--- config.mk ---
export PLATFORM = ihp-sg13g2
export DESIGN_NAME = fnd_scan_driver
export DESIGN_NICKNAME = d
export VERILOG_FILES = /design/src/rtl/fnd_scan_driver.sv
export SDC_FILE = /design/constraint.sdc
export NUM_CORES = 1
export LEC_CHECK = 0
export ABC_AREA = 1
export BUFFER_PORTS_ARGS = -buffer_cell sg13g2_buf_2
export CAP_MARGIN = 25
export CORE_UTILIZATION = 57
export CTS_CLUSTER_SIZE = 4
export DETAILED_ROUTE_END_ITERATION = 7
export GPL_TIMING_DRIVEN = 0
export PLACE_DENSITY_LB_ADDON = 0.15
export SLEW_MARGIN = 20
export SYNTH_ARGS = -nofsm -noshare
export SYNTH_HDL_FRONTEND = slang
export SYNTH_SLANG_ARGS = --single-unit
--- constraint.sdc ---
create_clock -name clk -period 1.9 [get_ports clk]
set_clock_uncertainty 0.2 [all_clocks]
set_input_delay 0.19 -clock clk [delete_from_list [all_inputs] [get_ports clk]]
set_output_delay 0.19 -clock clk [all_outputs]
set_load 0.01 [all_outputs]
--- src/rtl/fnd_scan_driver.sv ---
// fnd_scan_driver
//   Time-multiplexes a 4-digit packed hex/BCD value onto a common-anode
//   4-digit 7-segment module. Segments and commons are active-low.
//   value/dp are captured into a shadow register once per frame, so a frame
//   is always drawn from a consistent snapshot. At the start of every digit
//   slot there is a short all-off guard that stops ghosting between digits.
//
// Parameters
//   SCAN_DIV     clk cycles per digit slot; must be > BLANK_GUARD+1
//   BLANK_GUARD  all-off cycles at the start of each slot (0 = no guard)
//
// Ports
//   clk         in   system clock, rising edge
//   reset_n     in   asynchronous active-low reset
//   value[15:0] in   digit3..digit0 = value[15:12]..value[3:0]
//   dp[3:0]     in   dp[i]=1 lights the decimal point of digit i
//   seg_7[7:0]  out  active-low {dp,g,f,e,d,c,b,a}
//   com[3:0]    out  active-low digit enables, com[0] = rightmost digit
//   frame_tick  out  one-cycle pulse the cycle after a shadow load
//
// Build option
//   FND_ZERO_BLANK_EN  leading-zero suppression on digits 3..1; digit 0 is
//                      never blanked and a blanked digit keeps its dp.

module fnd_scan_driver #(
   parameter int SCAN_DIV    = 100000,
   parameter int BLANK_GUARD = 4
) (
   input  logic        clk,
   input  logic        reset_n,
   input  logic [15:0] value,
   input  logic [3:0]  dp,
   output logic [7:0]  seg_7,
   output logic [3:0]  com,
   output logic        frame_tick
);

   localparam int DW = (SCAN_DIV > 2) ? $clog2(SCAN_DIV) : 1;

   logic [DW-1:0] div_q, div_d;
   logic [1:0]    idx_q, idx_d;
   logic          first_q;
   logic [15:0]   val_q, val_d;
   logic [3:0]    dp_q, dp_d;
   logic          ft_q, ft_d;
   logic [7:0]    seg_q, seg_d;
   logic [3:0]    com_q, com_d;

   logic          tick, load, guard, blank;
   logic [15:0]   src_val;
   logic [3:0]    src_dp;
   logic [3:0]    nib;
   logic [6:0]    glyph;

   // Active-low g..a patterns.
   function automatic logic [6:0] seg_lut(input logic [3:0] n);
      logic [6:0] g;
      g = 7'h7F;
      case (n)
         4'h0: g = 7'h40;
         4'h1: g = 7'h79;
         4'h2: g = 7'h24;
         4'h3: g = 7'h30;
         4'h4: g = 7'h19;
         4'h5: g = 7'h12;
         4'h6: g = 7'h02;
         4'h7: g = 7'h78;
         4'h8: g = 7'h00;
         4'h9: g = 7'h10;
         4'hA: g = 7'h08;
         4'hB: g = 7'h03;
         4'hC: g = 7'h46;
         4'hD: g = 7'h21;
         4'hE: g = 7'h06;
         4'hF: g = 7'h0E;
         default: g = 7'h7F;
      endcase
      return g;
   endfunction

   assign tick = (div_q == DW'(SCAN_DIV - 1));
   // First edge after reset loads the shadow; afterwards once per frame as
   // the digit index wraps 3 -> 0.
   assign load = first_q | (tick & (idx_q == 2'd3));

   // On the very first edge the shadow is still being loaded, so draw from
   // the inputs directly; this matters only when BLANK_GUARD is 0.
   assign src_val = first_q ? value : val_q;
   assign src_dp  = first_q ? dp    : dp_q;

   assign guard = (BLANK_GUARD > 0) && (int'(div_q) < BLANK_GUARD);
   assign nib   = src_val[{idx_q, 2'b00} +: 4];

`ifdef FND_ZERO_BLANK_EN
   // Blank when this digit and everything to its left is zero.
   assign blank = (idx_q != 2'd0) && ((src_val >> {idx_q, 2'b00}) == 16'h0);
`else
   assign blank = 1'b0;
`endif

   assign glyph = blank ? 7'h7F : seg_lut(nib);

   always_comb begin
      div_d = tick ? '0 : div_q + 1'b1;
      idx_d = tick ? idx_q + 2'd1 : idx_q;
      val_d = load ? value : val_q;
      dp_d  = load ? dp    : dp_q;
      ft_d  = load;
      seg_d = 8'hFF;
      com_d = 4'hF;
      if (!guard) begin
         seg_d = {~src_dp[idx_q], glyph};
         com_d = ~(4'b0001 << idx_q);
      end
   end

   always_ff @(posedge clk or negedge reset_n) begin
      if (!reset_n) begin
         div_q   <= '0;
         idx_q   <= 2'd0;
         first_q <= 1'b1;
         val_q   <= 16'h0;
         dp_q    <= 4'h0;
         ft_q    <= 1'b0;
         seg_q   <= 8'hFF;
         com_q   <= 4'hF;
      end else begin
         div_q   <= div_d;
         idx_q   <= idx_d;
         first_q <= 1'b0;
         val_q   <= val_d;
         dp_q    <= dp_d;
         ft_q    <= ft_d;
         seg_q   <= seg_d;
         com_q   <= com_d;
      end
   end

   assign seg_7      = seg_q;
   assign com        = com_q;
   assign frame_tick = ft_q;

endmodule

# == After elaboration in Yosys (flattened, before gate mapping) ==
# Memories as Yosys holds them, arrays and structs flattened.
# Cells that the tools add are included.
# word_totals
mem_bits_ro,112
n_memories,1
regBits,53
# mem_list
memory,depth,word_bits,rd,rd_clocked_by_memory_dff,write_ports,line,rtl
(no name shown),16,7,1,0,0,59,case (n)
# op_classes
eq_ne,2
addsub,2
n_shift,2
bitwise,4
n_lt_le_gt_ge,2
muxes,7
# op_table
operator,n
$add 17x1->17 const B,1
$eq 17x17->1 const B,1
$lt 17x3->1 const B,1
$mux 17,1
$mux 16,1
$shiftx 16x5->4,1
$mux 4,2
$mux 8,1
$not 4->4,1
$shl 1x2->4 const A,1
$lt 2x3->1 const B,1
$add 2x1->2 const B,1
$bmux 1 s2,1
$eq 2x2->1 const B,1
$and 1x1->1,1
$mux 1,1
$not 1->1,1
$or 1x1->1,1

# == Longest topological paths before layout ==
# Gate-level depths: netlist of the first run.
# logic_depth
ltp_word,5
depth_mapped,11

# == Worst setup path after synthesis of the first run ==
# Ideal clock, no wire load.
# synth_path
path_kind,flip-flop to flip-flop
startpoint,register div_q[0]
endpoint,register div_q[16]
n_path_buf,0
period_less_slack_ps,1551
setup_slack_ps,349
stages_incl_launch_ff,10
arrival_ps,1232
required_time_ps,1581
cell_sequence,dfrbpq_1 -> nand2_2 -> nor3_2 -> nand4_1 -> nor3_2 -> nand4_1 -> nor3_2 -> nand2_2 -> nand2b_2 -> nor2b_2
# synth_between
elab_chain_len,2
# synth_rtl
element,line,rtl
"start, declared",40,"logic [DW-1:0] div_q, div_d;"
"start signal, assigned",128,div_q <= div_d;
$add 17x1->17 or $eq 17x17->1 (tied branches),"104, 81",
$mux 17 *,104,div_d = tick ? '0 : div_q + 1'b1;
named net div_d[16],40,
# Mark *: on every way through the listed nets, which the timed path passes. The rest lies on a longest branch.
# A chain may end at the register's enable or synchronous reset.

# == Final worst setup path of the first run ==
# layout_path
startpoint,register div_q[13]
endpoint,register val_q[6]
# layout_between
elab_chain_len,3
# layout_rtl
element,line,rtl
$eq 17x17->1,81,assign tick = (div_q == DW'(SCAN_DIV - 1));
$and 1x1->1,84,assign load = first_q | (tick & (idx_q == 2'd3));
$or 1x1->1,84,
named net ft_d,45,"logic ft_q, ft_d;"
"end signal, assigned",131,val_q <= val_d;
"end, declared",43,"logic [15:0] val_q, val_d;"
# The timed path passes the listed nets, and every way through them passes these cells.

==> flow_summary.json, run 1 <==
{
  "cp_common_cell": "sg13g2_buf_2",
  "final.hold.worst_slack_ps": 79.7,
  "route.metal3.wl_mm": 3.67,
  "detail_route.wl_per_cell_um": 21.8,
  "cpPeakStageDelay_ps": 190,
  "slew_violations": 0,
  "fillers": 357,
  "fanout_violations": 0,
  "clk_latency_ps": 230,
  "setup_violations": 0,
  "place_ws_ps": -137,
  "place.gp.congestion": 0.481,
  "cts_max_level": 3,
  "die-area_um2": 15700,
  "route.final.wire_length_mm": 8.16,
  "iter_0_drt_violations": 91,
  "slew_headroom_pct": 86.1,
  "static_leakage_power_uw": 0.172,
  "fmax_mhz": 552,
  "setup_repair_after_global_routing_missed_its_margin": "no",
  "crit_slowest_cell": "sg13g2_dfrbpq_1",
  "timing.final.crit_period_ps": 1810,
  "crit_fanout": 8,
  "tap_cells": 0,
  "layout-drive-gt1-share_pct": 15.8,
  "yosys_warnings": 1,
  "critical_path.n_buffers_inverters": 5,
  "dpl.cell_count": 339,
  "numCtsBuffers": 9,
  "initial_antenna_violation_count": 0,
  "grt_util_all_layers_pct": 7.49,
  "netlist_area_um2": 4640,
  "postSynthCellCount": 288,
  "synth.lib_cells_used.distinct": 27,
  "antenna_cells": 0,
  "power.total_uw": 2170,
  "timing.critical_path.max_delay_family": "buffers and inverters",
  "first_global_vias": 2199,
  "cts.reportedPaths.clkPinSlew_ps": 50,
  "postLayoutCoreUtil_pct": 71.8,
  "drt-vias-per-instance": 5.74,
  "worst_ep_required_time_ps": 1810,
  "port_buffers": 34,
  "die_height_um": 125,
  "grt.overflow.total": 0,
  "holdCritPathClass": "register to register",
  "run_status": "completed",
  "worst-slew-pin-transition_ps": 349,
  "cts.path.max_buffers": 2,
  "final_common_cell": "sg13g2_inv_1",
  "power_per_cell_area_nw_per_um2": 387,
  "ys_ff_latch": 53,
  "detailed_place_hpwl_mm": 6.02,
  "layout_worst_path_cycle_share_pct": 95.4,
  "chipWidth_um": 125,
  "irDropWorstVdd_v": 0.00353,
  "synth_sequential_area_ratio_pct": 55.9,
  "detailroute.via_count": 2146,
  "route.layer.metal2.wl_mm": 4.30,
  "instances_no_fill": 374,
  "setup_ws_ps": 88.1,
  "drc_errors": 0,
  "clock_sink_count": 53,
  "final_antenna_net_count": 0,
  "core-area_um2": 7800,
  "timing.critical_path.arrival_ps": 1720,
  "final_cell_mix": "sg13g2_inv_1 (56), sg13g2_dfrbpq_1 (53), sg13g2_nand2_1 (45)",
  "hold_violations": 0,
  "postSynthNetCount": 310,
  "fp-row-count": 23,
  "cts-root-buf": "sg13g2_buf_4",
  "flow.area_growth_from_synthesis_pct": 20.6,
  "floorplan.io_pins": 35,
  "timing.critical_path.cells": "inv_1 -> nand4_1 -> nor4_1 -> nand2_2 -> o21ai_1 -> buf_2 -> buf_4 -> buf_2 -> buf_2 -> nand2_1 -> o21ai_1",
  "largest_net_degree_at_the_start_of_global_routing": 9,
  "initial_core_util_pct": 59.5,
  "synthesis.area_per_instance_um2": 16.1,
  "routed-wl-metal4_um": 181,
  "critPathCaptureType": "register",
  "detailedRoute.firstPassIterationCount": 4,
  "route.top_layer_used": "Metal5",
  "crit_path_start_kind": "register",
  "tritoncts": "done",
  "finish.net_count": 395,
  "grt_first_pass_wirelength_mm": 13.0,
  "maxCapViolCount": 0,
  "critical_path_class": "register to register"
}
-- what timing repair did --
action | CTS | global route
endpoints found under the hold margin | 20 | 0
setup buffers | 0 | 3
setup endpoints to repair | 9 | 12
gates resized for setup | 3 | 3
hold buffers | 20 | 0
pin swaps | 0 | 2
-- path summary, 6_finish.rpt --
path | slack (ps) | cells past startpoint | to | startpoint
max in group asynchronous | 1130 | 3 | div_q[2] | reset_n
max | 90 | 11 | val_q[6] | div_q[13]
min | 80 | 1 | div_q[1] | div_q[1]
min reg2reg | 80 | 1 | div_q[1] | div_q[1]
min in group asynchronous | 230 | 3 | val_q[2] | reset_n
max reg2reg | 90 | 11 | val_q[6] | div_q[13]
-- layer usage --
layer	vias up	GRT usage [%]
Metal1	1143	-
Metal4	2	0
Metal2	964	19.0
Metal5	-	0
Metal3	37	11.8
-- layout make-up --
| class | instances | area [um2] | area share, % |
|---|---|---|---|
| Sequential cell | 53 | 2600 | 46.4 |
| Inverter | 53 | 288 | 5.15 |
| Multi-Input combinational cell | 175 | 1720 | 30.7 |
| Tie cell | 1 | 7.26 | 0.130 |
| Clock buffer | 9 | 131 | 2.33 |
| Buffer | 6 | 49.0 | 0.875 |
| Timing Repair Buffer | 74 | 791 | 14.1 |
| Clock inverter | 3 | 16.3 | 0.292 |
-- sequential cells by signal, summed over array words and instances, names as in the netlist --
signal and cells:
div_q 17, first_q 1, frame_tick 1, dp_q 4
val_q 16, com 4, idx_q 2, seg_7 8
-- stage by stage --
step	cell area [um2]	setup TNS, ps
3_3_place_gp	4950	0
6_report	5600	0
2_1_floorplan	4640	0
4_1_cts	5560	0
3_5_place_dp	5070	-787
5_1_grt	5600	0
-- synth_stat cells --
library cell      n  area share, %
sg13g2_dfrbpq_1  53             56
sg13g2_inv_1     53            6.2
sg13g2_nand2_1   46            7.2
sg13g2_nor2_1    29            4.5
sg13g2_a21oi_1   21            4.1
sg13g2_o21ai_1   20            3.9
sg13g2_mux2_1    12            4.7
sg13g2_nand4_1    6            1.4
sg13g2_xnor2_1    6            1.9
sg13g2_a221oi_1   5            1.6
sg13g2_a22oi_1    4           0.93
sg13g2_nor2b_1    4           0.78
sg13g2_nor3_1     4           0.78
sg13g2_buf_1      3           0.47
sg13g2_buf_2      3           0.59
sg13g2_nor3_2     3            1.1
sg13g2_nor4_1     3           0.70
sg13g2_nand2_2    2           0.47
sg13g2_nand3_1    2           0.39
sg13g2_nand3b_1   2           0.55
sg13g2_a21o_1     1           0.27
sg13g2_and3_1     1           0.27
sg13g2_nand2b_2   1           0.31
sg13g2_nor2b_2    1           0.27
sg13g2_or3_1      1           0.27
sg13g2_tiehi      1           0.16
sg13g2_xor2_1     1           0.31
-- cells by family (layout without fill, tap and decap cells) --
logic type	Yosys count	in the layout	share of synthesized area, %
flops	53	53	55.9
simple gates	105	105	19.0
xor+xnor	7	7	2.19
mux	12	12	4.69
compound gates	51	51	10.8
buf+inv	59	145	7.27
other cells	1	1	0.156
-- power by group --
| group | switching [uW] | internal [uW] |
|---|---|---|
| registers | 16.6 | 1540 |
| logic | 99.4 | 95.4 |
| clock network | 233 | 179 |
| total | 349 | 1820 |
(Power assumes the default switching activity.)
==> run 2: changes to the inputs <==
--- a/config.mk
+++ b/config.mk
@@ -13,6 +13,7 @@
 export DETAILED_ROUTE_END_ITERATION = 7
 export GPL_TIMING_DRIVEN = 0
 export PLACE_DENSITY_LB_ADDON = 0.15
+export SETUP_SLACK_MARGIN = 0.4
 export SLEW_MARGIN = 20
 export SYNTH_ARGS = -nofsm -noshare
 export SYNTH_HDL_FRONTEND = slang
==> run 2 against run 1 <==
Net effect: first-iteration DRC count grew 110%; total power grew 5.5%; core utilization grew 11 points; fmax grew 9.7%; final area grew 16%; critical path depth grew 5; combinational power grew 37%.
==> flow_summary.json, run 2 (synthesized netlist as in run 1, its figures left out) <==
{
  "run_status": "completed",
  "cts.path.max_buffers": 2,
  "seqCellArea_um2": 2610,
  "power_switching_uw": 400,
  "critPathCaptureType": "register",
  "largest_register_ffs": 17,
  "route.final.wire_length_mm": 10.5,
  "clk_latency_ps": 240,
  "detailed_place_hpwl_mm": 6.01,
  "grt.overflow.total": 0,
  "worst_ep_required_time_ps": 1820,
  "first_global_vias": 2346,
  "initial_antenna_violation_count": 0,
  "final_common_cell": "sg13g2_buf_1",
  "floorplan.io_pins": 35,
  "chipWidth_um": 125,
  "maxCapViolCount": 0,
  "final_cell_area_um2": 6470,
  "r2r_setup_slack_ps": 250,
  "worstHoldEndpoint": "div_q[12]",
  "setup_repair_after_global_routing_missed_its_margin": "yes",
  "min-delay-start": "div_q[12]",
  "crit_path_start_kind": "register",
  "clock_sink_count": 53,
  "fillers": 270,
  "die-area_um2": 15700,
  "place.gp.congestion": 0.479,
  "switching_share_pct": 17.5,
  "worst_r2r_endpoint": "div_q[4]",
  "fanout_violations": 0,
  "drt-vias-per-instance": 5.77,
  "slew_headroom_pct": 90.3,
  "static_leakage_power_uw": 0.142,
  "irDropWorstVdd_v": 0.00325,
  "worst-slew-pin-transition_ps": 244,
  "critical_path.reg2reg.startpoint": "div_q[2]",
  "holdCritPathClass": "register to register",
  "multiInputGateArea_um2": 1820,
  "cts_max_level": 3,
  "grt_util_all_layers_pct": 8.27,
  "die_height_um": 125,
  "port_buffers": 34,
  "regMostFlops": "div_q",
  "instances_no_fill": 439,
  "final_antenna_net_count": 0,
  "layout-drive-gt1-share_pct": 27.8,
  "dpl.cell_count": 339,
  "layout_worst_path_cycle_share_pct": 86.9,
  "core-area_um2": 7800,
  "slew_violations": 0,
  "setup_ws_ps": 248,
  "timing.final.crit_period_ps": 1650,
  "internal-power_uw": 1890,
  "power_per_cell_area_nw_per_um2": 354,
  "cts-root-buf": "sg13g2_buf_4",
  "critical_path_class": "register to register",
  "place_ws_ps": -156,
  "timing.critical_path.arrival_ps": 1570,
  "post_dp_cell_area_um2": 5080,
  "grt_first_pass_wirelength_mm": 14.5,
  "power_frac_seq_pct": 68.3,
  "flow.area_growth_from_synthesis_pct": 39.4,
  "initial_core_util_pct": 59.5,
  "detailroute.via_count": 2531,
  "drc_errors": 0,
  "final_cell_mix": "sg13g2_buf_1 (68), sg13g2_dfrbpq_1 (46), sg13g2_buf_2 (43)",
  "tap_cells": 0,
  "crit_fanout": 3,
  "largest_net_degree_at_the_start_of_global_routing": 9,
  "finish.net_count": 456,
  "setup_violations": 0,
  "worst_hold_path.num_cells": 2,
  "numCtsBuffers": 9,
  "detail_route.wl_per_cell_um": 23.8,
  "antenna_cells": 0,
  "fmax_mhz": 605,
  "hold_violations": 0,
  "clock_power_share_pct": 20.0,
  "count_of_cells_along_the_worst_register_to_register_path": 16,
  "setup-tns-final_ps": 0,
  "cts.reportedPaths.clkPinSlew_ps": 50,
  "power_frac_comb_pct": 11.7,
  "iter_0_drt_violations": 190,
  "fp-row-count": 23,
  "detailedRoute.firstPassIterationCount": 4,
  "tritoncts": "done"
}
-- run 2: cell count changes in the layout (fill, tap and decap cells not counted), sizes merged --
cell | previous run | this run
buf | 69 | 134
-- run 2: layout make-up --
class / instances / share of cell area [%]
inverter: 53 / 5.10
buffer: 6 / 1.74
clock inverter: 3 / 0.252
multi-input combinational: 175 / 28.1
sequential: 53 / 40.3
clock buffer: 13 / 2.47
tie: 1 / 0.112
timing repair buffer: 135 / 21.9
-- run 2: worst max-delay path: stages, from the launching register on --
cell,delay (ps)
sg13g2_dfrbpq_2,200
sg13g2_inv_2,40
sg13g2_nor3_2,100
sg13g2_buf_1,90
sg13g2_buf_1,70
sg13g2_buf_1,70
sg13g2_buf_1,60
sg13g2_buf_1,60
sg13g2_buf_1,60
sg13g2_buf_1,60
sg13g2_buf_1,60
sg13g2_buf_1,60
sg13g2_buf_1,70
sg13g2_buf_1,80
sg13g2_buf_1,80
sg13g2_buf_2,80
sg13g2_xnor2_1,80
-- run 2: routing by layer --
layer   GRT usage, %  routed length, um  up-vias
Metal2          21.4               5510     1137
Metal3          12.4               4230      123
Metal4         0.518                698        4
Metal1             -                  -     1267
Metal5             0                 17        -
-- run 2: power groups by stage --
stage,clock network (uW),logic [uW],registers [uW]
final,458,267,1560
after global routing,507,290,1560
after CTS,453,219,1560
after detailed placement,0,166,1580
after global placement,0,153,1580
after floorplan,0,90.5,1580
-- run 2: worst max path at each step --
stage / slack (ps) / end / cells after the start / from
2_1_floorplan: 360 / div_q[16] / 9 / div_q[1]
4_1_cts: 300 / div_q[16] / 9 / div_q[0]
3_3_place_gp: 180 / div_q[16] / 9 / div_q[1]
5_1_grt: 120 / div_q[4] / 16 / div_q[2]
6_report: 250 / div_q[4] / 16 / div_q[2]
3_5_place_dp: -160 / val_q[6] / 11 / div_q[13]
-- run 2: timing repair --
item                                    4_1_cts  5_1_grt
resized for setup                            42       46
endpoints found under the setup margin       32       37
setup buffers                                34       30
hold buffers                                 20        0
endpoints found under the hold margin        20        0
pin swaps                                    16       29
cloned                                        0        0
-- run 2: per-stage QoR --
stage / total power [uW] / utilization (%) / hold WS, ps
after floorplan: 1670 / - / 44.5
after global placement: 1730 / 63.5 / 51.1
after detailed placement: 1750 / 65.1 / 53.5
after CTS: 2230 / 77.2 / 87.1
after global routing: 2360 / 82.9 / 117
final: 2290 / 82.9 / 95.3
==> run 3: changes to the inputs <==
--- a/config.mk
+++ b/config.mk
@@ -7,8 +7,8 @@
 export LEC_CHECK = 0
 export ABC_AREA = 1
 export BUFFER_PORTS_ARGS = -buffer_cell sg13g2_buf_2
-export CAP_MARGIN = 25
-export CORE_UTILIZATION = 57
+export CAP_MARGIN = 5
+export CORE_UTILIZATION = 52
 export CTS_CLUSTER_SIZE = 4
 export DETAILED_ROUTE_END_ITERATION = 7
 export GPL_TIMING_DRIVEN = 0
==> constraint.sdc (replaced) <==
create_clock -name clk -period 1.4 [get_ports clk]
set_clock_uncertainty 0.2 [all_clocks]
set_input_delay 0.14 -clock clk [delete_from_list [all_inputs] [get_ports clk]]
set_output_delay 0.14 -clock clk [all_outputs]
set_load 0.01 [all_outputs]
==> run 3 against run 2 <==
Net effect: the flow now finishes with violations (setup timing); fmax down 1.3%; wire length up 8.8%; sequential share of layout area down 2.0 points; final area up 5.4%; sequential cell count unchanged; via count up 7.1%; core utilization down 3.0 points; total power up 35%; worst hold slack about the same; combinational power up 34%; final cell count up 4.8%; first-iteration DRC count up 4.7%; critical path type unchanged; largest power group unchanged.
==> flow_summary.json, run 3 (synthesized netlist as in run 1, its figures left out) <==
{
  "cts_max_level": 3,
  "setup_violations": 42,
  "slew_violations": 0,
  "core-area_um2": 8530,
  "numCtsBuffers": 9,
  "cts.reportedPaths.clkPinSlew_ps": 50,
  "timing.final.crit_period_ps": 1670,
  "route.top_layer_used": "Metal4",
  "flow.area_growth_from_synthesis_pct": 46.9,
  "crit_slowest_cell": "sg13g2_dfrbpq_2",
  "crit_end": "div_q[6]",
  "regMostFlops": "div_q",
  "clock_sink_count": 53,
  "finish.net_count": 477,
  "drc_errors": 0,
  "fp-row-count": 24,
  "route.metal3.wl_mm": 4.39,
  "irDropWorstVdd_v": 0.00409,
  "critical_path_class": "register to register",
  "final_common_cell": "sg13g2_buf_1",
  "fanout_violations": 0,
  "timing.critical_path.cells": "inv_4 -> buf_1 -> buf_1 -> buf_1 -> buf_1 -> buf_1 -> buf_2 -> buf_8 -> buf_8 -> buf_2 -> buf_1 -> buf_1 -> buf_1 -> buf_1 -> buf_1 -> buf_2 -> xnor2_1",
  "final_cell_area_um2": 6820,
  "final_cell_mix": "sg13g2_buf_1 (74), sg13g2_buf_2 (50), sg13g2_dfrbpq_1 (44)",
  "routed-wl-metal4_mm": 1.10,
  "timing.critical_path.max_delay_family": "buffers and inverters",
  "layout_worst_path_cycle_share_pct": 119,
  "cts-root-buf": "sg13g2_buf_4",
  "chipWidth_um": 129,
  "cts.path.max_buffers": 2,
  "iter_0_drt_violations": 199,
  "setup_ws_ps": -273,
  "worst-slew-pin-transition_ps": 261,
  "tap_cells": 0,
  "largest_register_ffs": 17,
  "r2r_setup_slack_ps": -270,
  "final.hold.worst_slack_ps": 95.8,
  "die-area_um2": 16800,
  "cp.depth": 17,
  "dpl.cell_count": 339,
  "detailroute.via_count": 2710,
  "tritoncts": "done",
  "crit_fanout": 2,
  "static_leakage_power_uw": 0.171,
  "detail_route.wl_per_cell_um": 24.7,
  "initial_antenna_violation_count": 0,
  "initial_core_util_pct": 54.4,
  "hold_violations": 0,
  "run_status": "complete, but fails checks",
  "cp_common_cell": "sg13g2_buf_1",
  "floorplan.io_pins": 35,
  "port_buffers": 34,
  "clk_latency_ps": 240,
  "place_ws_ps": -380,
  "fmax_mhz": 598,
  "slew_headroom_pct": 89.6,
  "detailedRoute.firstPassIterationCount": 4,
  "die_height_um": 129,
  "grt_first_pass_wirelength_mm": 16.2,
  "power_per_cell_area_nw_per_um2": 454,
  "crit_path_start_kind": "register",
  "drt-vias-per-instance": 5.89,
  "worst_r2r_endpoint": "div_q[6]",
  "violations": "setup timing",
  "route.layer.metal2.wl_mm": 5.88,
  "place.gp.congestion": 0.483,
  "final_antenna_net_count": 0,
  "timing.critical_path.arrival_ps": 1590,
  "route.final.wire_length_mm": 11.4,
  "antenna_cells": 0,
  "critPathCaptureType": "register",
  "worstSetupStartpoint": "div_q[6]",
  "first_global_vias": 2548,
  "cpPeakStageDelay_ps": 210,
  "worst_ep_required_time_ps": 1320,
  "grt_util_all_layers_pct": 8.87,
  "grt.overflow.total": 0,
  "layout-drive-gt1-share_pct": 32.8,
  "count_of_cells_along_the_worst_register_to_register_path": 17,
  "critical_path.reg2reg.startpoint": "div_q[6]",
  "detailed_place_hpwl_mm": 6.19,
  "critical_path.n_buffers_inverters": 16,
  "instances_no_fill": 460,
  "holdCritPathClass": "register to register",
  "post_dp_cell_area_um2": 5230,
  "setup_repair_after_global_routing_missed_its_margin": "yes",
  "largest_net_degree_at_the_start_of_global_routing": 9,
  "maxCapViolCount": 0
}
==> run 3: area by class of cell <==
type / count / area, um2
buffer: 6 / 132
clock buffer: 13 / 160
clock inverter: 3 / 16.3
fill: 313 / 1710
inverter: 53 / 347
multi-input combinational: 175 / 1870
sequential: 53 / 2610
tie: 1 / 7.26
timing repair buffer: 156 / 1680
==> run 3: report_power, final <==
part | total (uW) | switching, uW | internal [uW]
logic | 359 | 172 | 188
registers | 2120 | 24.3 | 2100
clock network | 613 | 338 | 276
total | 3090 | 533 | 2560
==> run 3: routing by layer <==
metal / track usage [%] / vias to the layer above
Metal1: - / 1315
Metal2: 24.4 / 1243
Metal3: 12.1 / 152
Metal4: 0.543 / 0
Metal5: 0 / -
==> run 3: stage by stage <==
step / util (%) / setup TNS, ps / total power, uW
after floorplan: - / -255 / 2280
after global placement: 59.8 / -3670 / 2370
after detailed placement: 61.2 / -8450 / 2390
after CTS: 76.5 / -3250 / 3050
after global routing: 79.9 / -13100 / 3190
final: 79.9 / -8370 / 3090
==> run 3: what timing repair did <==
| action | 4_1_cts | 5_1_grt |
|---|---|---|
| hold endpoints to repair | 20 | 0 |
| pin swaps | 21 | 13 |
| gates resized for setup | 61 | 36 |
| hold buffers | 20 | 0 |
| endpoints found under the setup margin | 47 | 48 |
| cloned | 0 | 0 |
| setup buffers | 68 | 17 |
==> run 3: worst min path at each step <==
stage              from       end  depth (start not counted)
6_report       div_q[2]  div_q[2]                          1
3_3_place_gp   div_q[0]  div_q[0]                          1
5_1_grt        div_q[2]  div_q[2]                          1
4_1_cts        value[3]  seg_7[3]                          6
3_5_place_dp   div_q[0]  div_q[0]                          1
2_1_floorplan   reset_n    com[0]                          0
